[config.mk]
export PLATFORM = asap7
export DESIGN_NAME = counter_sequencer
export DESIGN_NICKNAME = d
export VERILOG_FILES = /design/src/rtl/counter_sequencer.sv
export SDC_FILE = /design/constraint.sdc
export NUM_CORES = 1
export LEC_CHECK = 0
export ABC_AREA = 1
export BUFFER_PORTS_ARGS = -buffer_cell BUFx2_ASAP7_75t_R
export CAP_MARGIN = 10
export CORE_MARGIN = 1.2
export CORE_UTILIZATION = 35
export CORNER = WC
export DETAILED_ROUTE_END_ITERATION = 10
export GPL_TIMING_DRIVEN = 0
export MAX_ROUTING_LAYER = M5
export PLACE_DENSITY = 0.56
export SLEW_MARGIN = 5
export SYNTH_ARGS = -nofsm -noshare
export SYNTH_HDL_FRONTEND = slang
export SYNTH_SLANG_ARGS = --single-unit
[constraint.sdc]
# times in ps, capacitances in fF
create_clock -name CLK50M -period 1180 [get_ports CLK50M]
set_clock_uncertainty 20 [all_clocks]
set_input_delay 118 -clock CLK50M [delete_from_list [all_inputs] [get_ports CLK50M]]
set_output_delay 118 -clock CLK50M [all_outputs]
set_load 1 [all_outputs]
[src/rtl/counter_sequencer.sv]
// rtl/counter_sequencer.sv - run/pause/clear/load sequencer for a 74163-style 4-bit counter
module counter_sequencer #(
    parameter int DIV = 25_000_000
) (
    input  logic       CLK50M,
    input  logic       RSTb,
    input  logic       RUN_BTN,
    input  logic       CLR_BTN,
    input  logic       LD_BTN,
    input  logic       ONESHOT,
    input  logic       RCO,
    output logic       ENP,
    output logic       ENT,
    output logic       LDb,
    output logic       CLRb,
    output logic       TICK,
    output logic       isHalf,
    output logic [1:0] STATE,
    output logic       DONE
);
    localparam int            PW   = (DIV > 1) ? $clog2(DIV) : 1;
    localparam logic [PW-1:0] TC   = PW'(DIV - 1);
    localparam logic [PW-1:0] HALF = PW'(DIV / 2);

    typedef enum logic [1:0] {
        S_IDLE  = 2'b00,
        S_RUN   = 2'b01,
        S_PAUSE = 2'b10,
        S_DONE  = 2'b11
    } state_t;

    logic [2:0]    sync1_q, sync2_q, prev_q, ev_q;
    logic [1:0]    fill_q;
    logic          armed;
    logic          run_ev, clr_ev, ld_ev, terminal;
    state_t        state_q, state_d;
    logic [PW-1:0] presc_q, presc_d;
    logic          enp_q, enp_d, ent_q, ent_d, ldb_q, ldb_d, clrb_q, clrb_d;
    logic          tick_q, tick_d, half_q, half_d, done_q, done_d;

    assign armed                   = (fill_q == 2'd3);
    assign {ld_ev, clr_ev, run_ev} = ev_q;
    assign terminal                = (state_q == S_RUN) && (presc_q == TC);

    // Edges only count once prev_q holds a genuine post-reset sample, so a
    // button held through reset release never fires.
    always_ff @(posedge CLK50M or negedge RSTb) begin
        if (!RSTb) begin
            sync1_q <= 3'b000;
            sync2_q <= 3'b000;
            prev_q  <= 3'b000;
            ev_q    <= 3'b000;
            fill_q  <= 2'd0;
        end else begin
            sync1_q <= {LD_BTN, CLR_BTN, RUN_BTN};
            sync2_q <= sync1_q;
            prev_q  <= sync2_q;
            ev_q    <= armed ? (sync2_q & ~prev_q) : 3'b000;
            if (!armed) begin
                fill_q <= fill_q + 2'd1;
            end
        end
    end

    always_comb begin
        state_d = state_q;
        if (clr_ev) begin
            state_d = S_IDLE;
        end else begin
            case (state_q)
                S_IDLE, S_PAUSE: if (!ld_ev && run_ev) state_d = S_RUN;
                S_RUN: begin
                    if (ONESHOT && RCO) begin
                        state_d = S_DONE;
                    end else if (!ld_ev && run_ev) begin
                        state_d = S_PAUSE;
                    end
                end
                S_DONE:  if (ld_ev) state_d = S_IDLE;
                default: state_d = S_IDLE;
            endcase
        end
    end

    // The prescaler advances on every RUN cycle, including the one that
    // pauses, so resume picks up one count past the pause point.
    always_comb begin
        presc_d = presc_q;
        if (clr_ev || state_d == S_IDLE || state_d == S_DONE) begin
            presc_d = '0;
        end else if (state_q == S_RUN) begin
            presc_d = terminal ? '0 : presc_q + PW'(1);
        end
        enp_d  = terminal && (state_d == S_RUN);
        tick_d = terminal && !clr_ev;
        ldb_d  = !(ld_ev && !clr_ev && (state_q != S_RUN));
        clrb_d = !clr_ev;
        ent_d  = (state_d == S_RUN) || (state_d == S_PAUSE);
        half_d = ent_d && (presc_d >= HALF);
        done_d = (state_d == S_DONE);
    end

    always_ff @(posedge CLK50M or negedge RSTb) begin
        if (!RSTb) begin
            state_q <= S_IDLE;
            presc_q <= '0;
            enp_q   <= 1'b0;
            ent_q   <= 1'b0;
            ldb_q   <= 1'b1;
            clrb_q  <= 1'b1;
            tick_q  <= 1'b0;
            half_q  <= 1'b0;
            done_q  <= 1'b0;
        end else begin
            state_q <= state_d;
            presc_q <= presc_d;
            enp_q   <= enp_d;
            ent_q   <= ent_d;
            ldb_q   <= ldb_d;
            clrb_q  <= clrb_d;
            tick_q  <= tick_d;
            half_q  <= half_d;
            done_q  <= done_d;
        end
    end

    assign ENP    = enp_q;
    assign ENT    = ent_q;
    assign LDb    = ldb_q;
    assign CLRb   = clrb_q;
    assign TICK   = tick_q;
    assign isHalf = half_q;
    assign STATE  = state_q;
    assign DONE   = done_q;
endmodule

## Word level (Yosys, flattened, before mapping)

Index checks and enable logic that the tools add are counted.

| word-level totals | value |
|---|---|
| word-level logic and storage cells | 55 |
| bits in read-only memories | 0 |
| memory bits (writable) | 0 |
| bits in latches | 0 |
| bits of input ports | 7 |
| flip-flop bits (word level) | 48 |
| memories | 0 |

| cells by class | value |
|---|---|
| $add $sub $neg | 2 |
| equal/unequal tests | 9 |
| order comparisons | 1 |
| divide/modulo/power cells | 0 |
| multiplexer cells | 10 |
| bitwise logic cells | 2 |
| $mul | 0 |
| reductions and logical operators | 17 |
| shifts and indexed selects | 0 |

Operator list:

| kind | number |
|---|---|
| $mux W25 | 3 |
| $add A25 B1 Y25 const B | 1 |
| $eq A25 B25 Y1 const B | 1 |
| $ge A25 B24 Y1 const B | 1 |
| $eq A2 B2 Y1 const B | 5 |
| $mux W2 | 5 |
| $logic_and A1 B1 Y1 | 8 |
| $pmux W2 S3 | 1 |
| $eq A2 B1 Y1 const B | 2 |
| $logic_not A2 Y1 | 2 |
| $and A3 B3 Y3 | 1 |
| $logic_not A1 Y1 | 3 |
| $logic_or A1 B1 Y1 | 3 |
| $mux W3 | 1 |
| $not A3 Y3 | 1 |
| $add A2 B1 Y2 const B | 1 |
| $ne A2 B1 Y1 const B | 1 |
| $reduce_or A2 Y1 | 1 |

## Depth between registers and ports, before layout

Gate-level depths: netlist (run 1).

| logic depth | value |
|---|---|
| depth in word-level cells | 12 |
| depth in mapped cells | 14 |
| depth with buffers taken out | 13 |

## Least setup slack after synthesis (run 1)

No wires, ideal clock.

| timing | value |
|---|---|
| kind | register to register |
| start | register state_q[1] (netlist: STATE[1]) |
| end | register half_q (netlist: isHalf) |
| cell stages (with the launch flop) | 13 |
| period minus slack after synthesis | 561.8 ps |
| arrival time | 505.9 ps |
| path slack | 618.2 ps |
| buffers on the path | 1 |
| required time | 1124.1 ps |
| cells stage by stage | DFFASRHQNx1 INVx5 NOR2x2 OAI21x1 AOI21x1 XOR2x2 NOR2x2 AND3x1 BUFx3 OAI21x1 NOR2x1 NAND2x1 NAND2x1 |

| between the ends | value |
|---|---|
| longest elaborated chain between the ends | 10 |
| elaborated cells between the ends (all ways) | 24 |

Ends and longest elaborated chain:

| element | line | RTL |
|---|---|---|
| start: declaration | 36 | `state_t state_q, state_d;` |
| start signal: assignment | 115 | `state_q <= state_d;` |
| $eq A2 B2 Y1, or another cell as far along | 70 | `case (state_q)` |
| $reduce_or A2 Y1 / $mux W2 (equally long branches) | 70, 73 |  |
| $pmux W2 S3 (*) | 70 |  |
| $mux W2 (*) | 67 | `if (clr_ev) begin` |
| named net state_d[1] | 36 |  |
| $logic_not A2 Y1 | 89 | `if (clr_ev \|\| state_d == S_IDLE \|\| state_d == S_DONE) begin` |
| $logic_or A1 B1 Y1 | 89 |  |
| $logic_or A1 B1 Y1 (*) | 89 |  |
| $mux W25 (*) | 89 |  |
| named net presc_d[6] | 37 | `logic [PW-1:0] presc_q, presc_d;` |
| $ge A25 B24 Y1 (*) | 99 | `half_d = ent_d && (presc_d >= HALF);` |
| $logic_and A1 B1 Y1 (*) | 99 |  |
| named net half_d | 39 | `logic tick_q, tick_d, half_q, half_d, done_q, done_d;` |
| end signal: assignment | 122 | `half_q <= half_d;` |
| end: declaration | 39 |  |

The timed path passes the listed nets; every way through them passes the cells marked *.
A chain may end at the register's enable or synchronous reset.

## Final worst setup path (run 1)

Same ends and word-level chain as after synthesis.

==> impl_metrics.yaml, run 1 <==
synth:
  syn_area_um2: 43.64
  avgSynthCellArea_um2: 0.1394
  syn_inst: 313
  yosys_warnings: 1
  synth_area_leaders: "DFFASRHQNx1 (42%), NOR2x1 (9.8%), NAND2x1 (8.0%)"
  synth_top_cell_area_share: 0.4170
  synth_top_area_cell: "DFFASRHQNx1"
  synth.distinct_cells: 29
  synth-seq-cells: 48
  ys_seq_area_frac: 0.4170
detailed_routing:
  vias: 2574
  top_layer_used: "M5"
  route.detailed.vias_per_inst: 5.512
  drtIter0Drc: 40
  wl_um: 700
  wl_m3_um: 349
  first_pass_iters: 3
  drc: 0
  m4WireLength_um: 25
  ant_nets: 0
  wl_per_cell_um: 1.499
  wl_m2_um: 305
power_and_ir_drop:
  p_seq_frac: 0.340
  internal_power_uw: 46.97
  ir_worst_vdd_v: 0.001157
  p_switching_uw: 41.79
  sw_frac_of_total: 0.4684
  power_density_nw_per_um2: 1768
  power_frac_clock: 0.228
  combPwrFrac: 0.433
  power.leakage_nw: 465.0
global_route:
  overflow: 0
  grt_pass1_vias: 2485
  track_usage: 0.06691
  grt_pass1_wl_um: 1202
  grt_max_degree: 29
timing:
  period_needed_ps: 623.1
  period_share: 0.5281
  rsz0062_at_grt: "no"
  worst_pin_slew_ps: 174.7
  fin_ws_ps: 556.9
  whs_ps: 11.22
  drv_slew: 0
  fin_tns_setup_ps: 0
  setup_viol: 0
  hold_viol: 0
  slew_headroom: 0.4540
  max_freq_mhz: 1605
worst_setup_path:
  path_max_fanout: 9
  cp.arrival_ps: 664
  critPathLaunchType: "flop"
  worstSetupPathType: "flop to flop"
  crit_path_end_kind: "flop"
  required_ps: 1221
cells_and_area:
  seqCellArea_um2: 18.20
  multi_input_area_um2: 22.58
  area_growth_pct: 15.64
  nFillCells: 648
  mostFrequentLayoutCells: "NOR2x1 (49), DFFASRHQNx1 (48), TIEHIx1 (48), INVx1 (43), NAND2x1 (40)"
  layout.nets: 393
  diodes: 0
  final_area_um2: 50.46
  mostFrequentLayoutCell: "NOR2x1"
  final_util: 0.4200
  drive_gt1_frac: 0.2016
worst_hold_path:
  min_path_type: "primary input to async pin"
floorplanning:
  num_io_pins: 16
  die_area_um2: 184.0
  start_util: 0.3632
  dieHeight_um: 13.57
  die_x_um: 13.57
  core_area_um2: 120.1
  rows: 40
placed_design:
  dpl_cell_area_um2: 49.46
  port_buffers: 15
  routabilityCongestion: 0.5943
  place_hpwl_um: 569.6
  preCtsSetupSlack_ps: 556.5
job:
  max_cap_violations: 0
clock_tree:
  cts.path.max_buffers: 2
  clock-sinks: 48
  cts_resized: 0
  cts_tree: "built"
  cts_root_buffer: "BUFx4"
  path_clk_slew_ps: 43
  clk_latency_ps: 86
  htree_num_levels: 2
  cts_buffers: 5
  postCtsSetupBuffers: 0
status:
  status: "finished clean"
-- registers in the layout, indices dropped and copies added (netlist names) --
| register | flops |
|---|---|
| sync2_q | 3 |
| ENP | 1 |
| presc_q | 25 |
| sync1_q | 3 |
| DONE | 1 |
| isHalf | 1 |
| LDb | 1 |
| TICK | 1 |
| ev_q | 3 |
| CLRb | 1 |
| prev_q | 3 |
| ENT | 1 |
| fill_q | 2 |
| STATE | 2 |
-- repair_timing --
| item | 4_1_cts | 5_1_grt |
|---|---|---|
| hold buffers | 0 | 3 |
| endpoints found under the setup margin | 0 | 0 |
| endpoints found under the hold margin | 0 | 3 |
-- synth_stat cells --
cell          n
AND2x2       19
AND2x4        1
AND3x1       14
AND4x1        1
AO21x1        2
AOI21x1      16
AOI221x1      1
BUFx2         1
BUFx3         1
BUFx4f        1
BUFx6f        2
DFFASRHQNx1  48
INVx1        43
INVx2         2
INVx3         2
INVx5         1
NAND2x1      40
NAND2x2       2
NAND3x1      14
NOR2x1       49
NOR2x2        4
NOR3x1        7
OAI21x1      19
OR2x2         1
OR3x1         6
OR4x1         1
TIEHIx1       1
XNOR2x2       3
XOR2x2       11
-- power groups by stage --
stage,sequential (mW),clock [mW],combinational [mW]
floorplan,0.0310,0,0.0314
global placement,0.0311,0,0.0391
detailed placement,0.0311,0,0.0391
CTS,0.0303,0.0212,0.0394
global route,0.0304,0.0223,0.0415
finish,0.0303,0.0203,0.0386
-- final cells by class --
type,count,share of cell area
Tap cell,80,0.04623
Clock inverter,3,0.005490
Tie cell,48,0.04161
Clock buffer,5,0.01011
Sequential cell,48,0.3606
Multi-Input combinational cell,211,0.4476
Buffer,5,0.01127
Inverter,48,0.04450
Timing Repair Buffer,19,0.03265
-- worst max-delay path, stage by stage (launching register included) --
cell and delay [ps]:
DFFASRHQNx1 140, INVx5 33, NOR2x2 47, OAI21x1 31, AOI21x1 42, XOR2x2 75, NOR2x2 48, AND3x1 49
BUFx3 28, OAI21x1 16, NOR2x1 27, NAND2x1 19, NAND2x1 19
-- path summary, 6_finish.rpt --
path	cells after the start	slack (ps)	end	startpoint
max in group asynchronous	2	1013	CLRb$_DFF_PN1_	RSTb
hold / removal	1	11	sync1_q[2]$_DFF_PN0_	RSTb
hold reg to reg	1	47	sync2_q[2]$_DFF_PN0_	sync1_q[2]$_DFF_PN0_
min in group CLK50M	2	32	sync1_q[2]$_DFF_PN0_	LD_BTN
setup / recovery	12	557	isHalf$_DFF_PN0_	STATE[1]$_DFF_PN0_
setup reg to reg	12	557	isHalf$_DFF_PN0_	STATE[1]$_DFF_PN0_
-- per-layer routing --
layer  GRT usage  vias to the layer above
M7             -                        -
M6             -                        0
M5       0.01740                        0
M4       0.01137                       14
M3        0.1031                       45
M2        0.1189                     1448
M1             -                     1067
-- through the flow --
stage	std cells	total power, mW
6_report	467	0.08923
5_1_grt	467	0.09415
4_1_cts	464	0.09091
3_5_place_dp	456	0.07026
3_3_place_gp	455	0.07025
2_1_floorplan	360	0.06233
-- kinds of logic (layout without fill, tap and decap cells) --
kind of cell	after synthesis	in the layout	synth area share
compound gates	38	38	0.1022
xor+xnor	14	14	0.05145
buf+inv	53	80	0.06448
flops	48	48	0.4170
other cells	1	48	0.001002
simple gates	159	159	0.3638
Power figures use the tool's default switching activity.
==> run 2, diff against run 1 <==
- PLACE_DENSITY: 0.56 -> 0.57
- clock period: 1180 -> 570 ps (I/O delays scaled with it)
==> run 2 against run 1 <==
Via count rose by 4.5%. Routed wire length rose by 5.0%. Critical path type unchanged. Flip-flop and latch count did not move. First-iteration DRC count fell by 40%. Largest power group unchanged.
==> impl_metrics.yaml, run 2 (synthesis gave the netlist of run 1 again) <==
timing:
  slew_headroom: 0.5773
  worst_pin_slew_ps: 135.2
  whs_ps: 4.584
  max_freq_mhz: 1816
  period_needed_ps: 550.7
  rsz0062_at_grt: "no"
  fin_tns_setup_ps: 0
  hold_viol: 0
  fin_ws_ps: 19.29
  setup_viol: 0
  drv_slew: 0
  period_share: 0.9662
worst_setup_path:
  crit_path_end_kind: "flop"
  r2r-end: "isHalf$_DFF_PN0_"
  slowest_stage: "DFFASRHQNx1"
  path_max_fanout: 3
  critPathLaunchType: "flop"
  required_ps: 611
  reg2regPathDepth: 13
  worstSetupPathType: "flop to flop"
  cp.arrival_ps: 592
  timing.rr.start: "STATE[1]$_DFF_PN0_"
  cpPeakStageDelay_ps: 125
  worstPathCellList: "BUFx3, NAND2x2, BUFx2, NOR2x1, AND2x2, NAND2x1, XNOR2x2, NOR2x2, AND2x4, NAND2x2, NOR2x1, AOI21x1, NAND2x1"
  rrSetupSlack_ps: 19
power_and_ir_drop:
  combPwrFrac: 0.510
  p_switching_uw: 93.38
  power_frac_clock: 0.199
  sw_frac_of_total: 0.4401
  internal_power_uw: 118.3
  power_density_nw_per_um2: 3991
  power_uw: 212.2
  p_seq_frac: 0.291
  power.leakage_nw: 513.2
  ir_worst_vdd_v: 0.002997
placed_design:
  place_hpwl_um: 568.8
  routabilityCongestion: 0.5901
  dpl_cell_area_um2: 49.46
  preCtsSetupSlack_ps: -56.22
  port_buffers: 15
  dp.cells: 456
worst_hold_path:
  min_path_type: "primary input to async pin"
detailed_routing:
  m4WireLength_um: 28
  top_layer_used: "M5"
  first_pass_iters: 2
  wl_m3_um: 376
  route.detailed.vias_per_inst: 5.400
  wl_um: 735
  wl_m2_um: 314
  drtIter0Drc: 24
  vias: 2689
  ant_nets: 0
  wl_per_cell_um: 1.476
  drc: 0
clock_tree:
  htree_num_levels: 2
  cts.path.max_buffers: 2
  clock-sinks: 48
  cts_buffers: 5
  clk_latency_ps: 86
  cts_tree: "built"
  path_clk_slew_ps: 44
  cts_root_buffer: "BUFx4"
cells_and_area:
  mostFrequentLayoutCells: "DFFASRHQNx1 (48), TIEHIx1 (48), NOR2x1 (47), INVx1 (43), BUFx2 (42)"
  drive_gt1_frac: 0.2656
  largest_register_ffs: 25
  top_register: "presc_q"
  diodes: 0
  layout.nets: 424
  seqCellArea_um2: 18.20
  layoutNonFillerInstCount: 498
  multi_input_area_um2: 22.70
  area_growth_pct: 21.82
  final_area_um2: 53.16
  nFillCells: 641
  final_util: 0.4425
floorplanning:
  num_io_pins: 16
  core_area_um2: 120.1
  start_util: 0.3632
  die_area_um2: 184.0
  die_x_um: 13.57
  rows: 40
  dieHeight_um: 13.57
global_route:
  track_usage: 0.06848
  grt_max_degree: 29
  grt_pass1_wl_um: 1226
  grt_pass1_vias: 2623
  overflow: 0
status:
  status: "finished clean"
job:
  max_cap_violations: 0
[run 2: how the worst max path moves through the flow]
| stage | from | endpoint | slack [ps] | cells past startpoint |
|---|---|---|---|---|
| after floorplan | STATE[1]$_DFF_PN0_ | isHalf$_DFF_PN0_ | 8 | 12 |
| after global placement | STATE[1]$_DFF_PN0_ | isHalf$_DFF_PN0_ | -55 | 12 |
| after detailed placement | STATE[1]$_DFF_PN0_ | isHalf$_DFF_PN0_ | -56 | 12 |
| after CTS | STATE[1]$_DFF_PN0_ | isHalf$_DFF_PN0_ | 6 | 12 |
| after global routing | STATE[1]$_DFF_PN0_ | isHalf$_DFF_PN0_ | 0.2 | 13 |
| final | STATE[1]$_DFF_PN0_ | isHalf$_DFF_PN0_ | 19 | 13 |
[run 2: worst max-delay path: cells and delay by family (launching register included)]
| family | cells | cell delay, ps |
|---|---|---|
| simple gates | 9 | 217 |
| flops | 1 | 125 |
| buf+inv | 2 | 86 |
| xor+xnor | 1 | 60 |
| compound gates | 1 | 16 |
[run 2: power by group through the flow]
stage / Combinational [mW] / Sequential (mW) / Clock (mW)
CTS: 0.107 / 0.0618 / 0.0438
detailed placement: 0.0808 / 0.0643 / 0
global route: 0.115 / 0.0621 / 0.0462
finish: 0.108 / 0.0618 / 0.0422
global placement: 0.0805 / 0.0643 / 0
floorplan: 0.0646 / 0.0640 / 0
[run 2: layout make-up]
| type | instances | area share |
|---|---|---|
| multi-input cells | 211 | 0.4270 |
| flip-flops and latches | 48 | 0.3423 |
| repair buffers | 50 | 0.07872 |
| well taps | 80 | 0.04388 |
| inverters | 48 | 0.04251 |
| tie cells | 48 | 0.03950 |
| plain buffers | 5 | 0.01125 |
| clock buffers | 5 | 0.009600 |
| clock inverters | 3 | 0.005211 |
[run 2: routing by layer]
metal | GRT usage | up-vias
M4 | 0.009620 | 10
M2 | 0.1232 | 1499
M1 | - | 1129
M7 | - | -
M6 | - | 0
M3 | 0.1068 | 51
M5 | 0.01627 | 0
[run 2: timing repair]
item,CTS,global route
setup buffers,15,7
endpoints found under the setup margin,1,1
pin swaps,4,5
cloned,0,0
hold endpoints to repair,23,0
resized for setup,1,3
hold buffers,12,0
==> run 3, diff against run 2 <==
- ABC_AREA: 1 -> not set
- PLACE_DENSITY: 0.57 -> 0.64
==> run 3 against run 2 <==
The run now ends with negative setup slack unresolved. First-iteration DRC count increased by 110%. Worst hold slack improved by 5.8 ps. Fmax decreased by 7.5%. Routed wire length decreased by 30%. Critical endpoint unchanged. Highest routed layer unchanged.
==> impl_metrics.yaml, run 3 <==
worst_setup_path:
  worstSetupPathType: "flop to flop"
  critical_path_buf_inv_count: 0
  path_max_fanout: 4
  cp.arrival_ps: 637
  required_ps: 612
  cpPeakStageDelay_ps: 124
  crit_family: "simple AND/OR/NAND/NOR gates"
  crit_path_end_kind: "flop"
  worstPathCellList: "OR4x1, OR5x1, OR3x2, OR3x1, XOR2x2, AND2x4, AND5x2, AO21x2"
  slowest_stage: "DFFASRHQNx1"
  critPathLaunchType: "flop"
synth:
  synthSimpleGateAreaFrac: 0.2609
  yosys_most_used_dff: "DFFASRHQNx1"
  synth-seq-cells: 48
  ys_seq_area_frac: 0.5527
  synth_comb_area_leader: "simple AND/OR/NAND/NOR gates"
  yosys_warnings: 1
  syn_inst: 202
  synth.distinct_cells: 37
  yosysMostFrequentCell: "DFFASRHQNx1"
  avgSynthCellArea_um2: 0.1630
  synth_top_area_cell: "DFFASRHQNx1"
  synthXorXnorAreaFrac: 0.04916
  synth_area_leaders: "DFFASRHQNx1 (55%), AND3x1 (4.5%), NAND2x1 (4.0%)"
  synthAdderAreaFrac: 0
  async_flop_share: 1.000
  syn_area_um2: 32.92
  synthTopCellsByCount: "DFFASRHQNx1 (48), INVx1 (23), AND3x1 (17)"
  synth_compound_area_frac: 0.07927
  synth_top_cell_area_share: 0.5527
detailed_routing:
  wl_um: 518
  wl_per_cell_um: 1.378
  route.detailed.vias_per_inst: 5.582
  drtIter0Drc: 51
  vias: 2099
  drc: 0
  first_pass_iters: 2
  ant_nets: 0
cells_and_area:
  area_growth_pct: 27.90
  mostFrequentLayoutCell: "BUFx2"
  mostFrequentLayoutCells: "BUFx2 (55), DFFASRHQNx1 (48), TIEHIx1 (48), INVx1 (23), AND3x1 (17)"
  diodes: 0
  largest_register_ffs: 25
  top_register: "presc_q"
  layout.nets: 312
  final_area_um2: 42.11
  drive_gt1_frac: 0.3595
  final_util: 0.4636
  nFillCells: 461
timing:
  fin_tns_setup_ps: -25.19
  period_share: 1.044
  worst_pin_slew_ps: 96.12
  drv_slew: 0
  hold_viol: 0
  setup_viol: 1
  rsz0062_at_grt: "yes"
  fin_ws_ps: -25.19
  slew_headroom: 0.6996
  max_freq_mhz: 1680
  period_needed_ps: 595.2
global_route:
  track_usage: 0.05697
  overflow: 0
  grt_max_degree: 19
  grt_pass1_vias: 1979
  grt_pass1_wl_um: 861
floorplanning:
  dieHeight_um: 12.10
  rows: 35
  core_area_um2: 90.83
  die_area_um2: 146.4
  die_x_um: 12.10
  num_io_pins: 16
  start_util: 0.3624
clock_tree:
  clk_latency_ps: 87
  cts_root_buffer: "BUFx2"
  clock-sinks: 48
  cts_buffers: 5
  path_clk_slew_ps: 73
  htree_num_levels: 2
  cts.path.max_buffers: 2
  cts_tree: "built"
power_and_ir_drop:
  power_density_nw_per_um2: 2659
  ir_worst_vdd_v: 0.0009875
  power.leakage_nw: 424.8
  power_uw: 112.0
status:
  status: "finished, violations left"
  violations: "negative setup slack"
worst_hold_path:
  min_path_type: "primary input to async pin"
placed_design:
  port_buffers: 15
  routabilityCongestion: 0.5726
  place_hpwl_um: 370
  dpl_cell_area_um2: 38.55
job:
  max_cap_violations: 0
run 3: cell types whose count changed after synthesis, moves of 5 or more:
| cell | delta |
|---|---|
| AOI21x1 | -14 |
| OR2x2 | +6 |
| INVx1 | -20 |
| AND2x2 | -8 |
| OAI21x1 | -13 |
| NOR3x1 | -5 |
| NAND3x1 | -13 |
| OR3x1 | +7 |
| NOR2x1 | -48 |
| OR5x1 | +5 |
| NAND2x1 | -25 |
run 3: worst paths after layout:
check	start	to	slack (ps)	cells after the start
worst max-delay path	presc_q[13]$_DFF_PN0_	isHalf$_DFF_PN0_	-25	8
worst min-delay path	RSTb	presc_q[3]$_DFF_PN0_	10	4
worst max register to register	presc_q[13]$_DFF_PN0_	isHalf$_DFF_PN0_	-25	8
worst min register to register	sync1_q[2]$_DFF_PN0_	sync2_q[2]$_DFF_PN0_	45	1
max in group asynchronous	RSTb	CLRb$_DFF_PN1_	433	4
min in group CLK50M	RUN_BTN	sync1_q[0]$_DFF_PN0_	14	4
run 3: timing repair:
action | 4_1_cts | 5_1_grt
setup buffers | 8 | 12
hold buffers | 12 | 0
pin swaps | 3 | 6
endpoints found under the hold margin | 17 | 0
endpoints found under the setup margin | 1 | 1
gates cloned | 0 | 1
resized for setup | 3 | 2
run 3: layout make-up:
| class | count | area, µm² | area share |
|---|---|---|---|
| tap | 70 | 2.041 | 0.04848 |
| tie | 48 | 2.100 | 0.04986 |
| sequential | 48 | 18.20 | 0.4321 |
| inverter | 24 | 1.079 | 0.02562 |
| timing repair buffer | 50 | 4.010 | 0.09522 |
| buffer | 7 | 0.7144 | 0.01697 |
| clock inverter | 3 | 0.4666 | 0.01108 |
| multi-input combinational | 121 | 13.14 | 0.3120 |
| clock buffer | 5 | 0.3645 | 0.008657 |
run 3: metal layers:
metal / GRT usage / vias up / part of all wire / routed length (µm)
M1: - / 833 / - / -
M2: 0.1006 / 1194 / 0.42 / 218
M3: 0.08814 / 64 / 0.50 / 257
M4: 0.009952 / 8 / 0.056 / 29
M5: 0.01442 / 0 / 0.025 / 13
M6: - / 0 / 0 / 0
M7: - / - / 0 / 0
run 3: cells by family (layout without fill, tap and decap cells):
| group | after synthesis | after routing |
|---|---|---|
| AND/OR/NAND/NOR | 89 | 89 |
| flip-flops | 48 | 48 |
| buffers and inverters | 32 | 89 |
| AO/OA/AOI/OAI | 22 | 22 |
| XOR/XNOR | 10 | 10 |
| other | 1 | 48 |
run 3: metrics by stage:
step,instances,hold WS [ps],setup WS [ps]
CTS,364,7.882,-29.23
floorplan,249,-5.842,-29.57
global placement,334,43.90,-47.42
global route,376,2.972,-36.31
finish,376,10.42,-25.19
detailed placement,336,43.93,-47.37
run 3: tightest hold or removal path: cells and delay by family:
family	cells	cell delay, ps
buf+inv	4	112
run 3: power breakdown:
part	total (mW)	internal [mW]	switching (mW)
registers	0.0542	0.0527	0.00137
logic	0.0212	0.00911	0.0118
clock network	0.0366	0.00967	0.0269
total	0.112	0.0715	0.0401
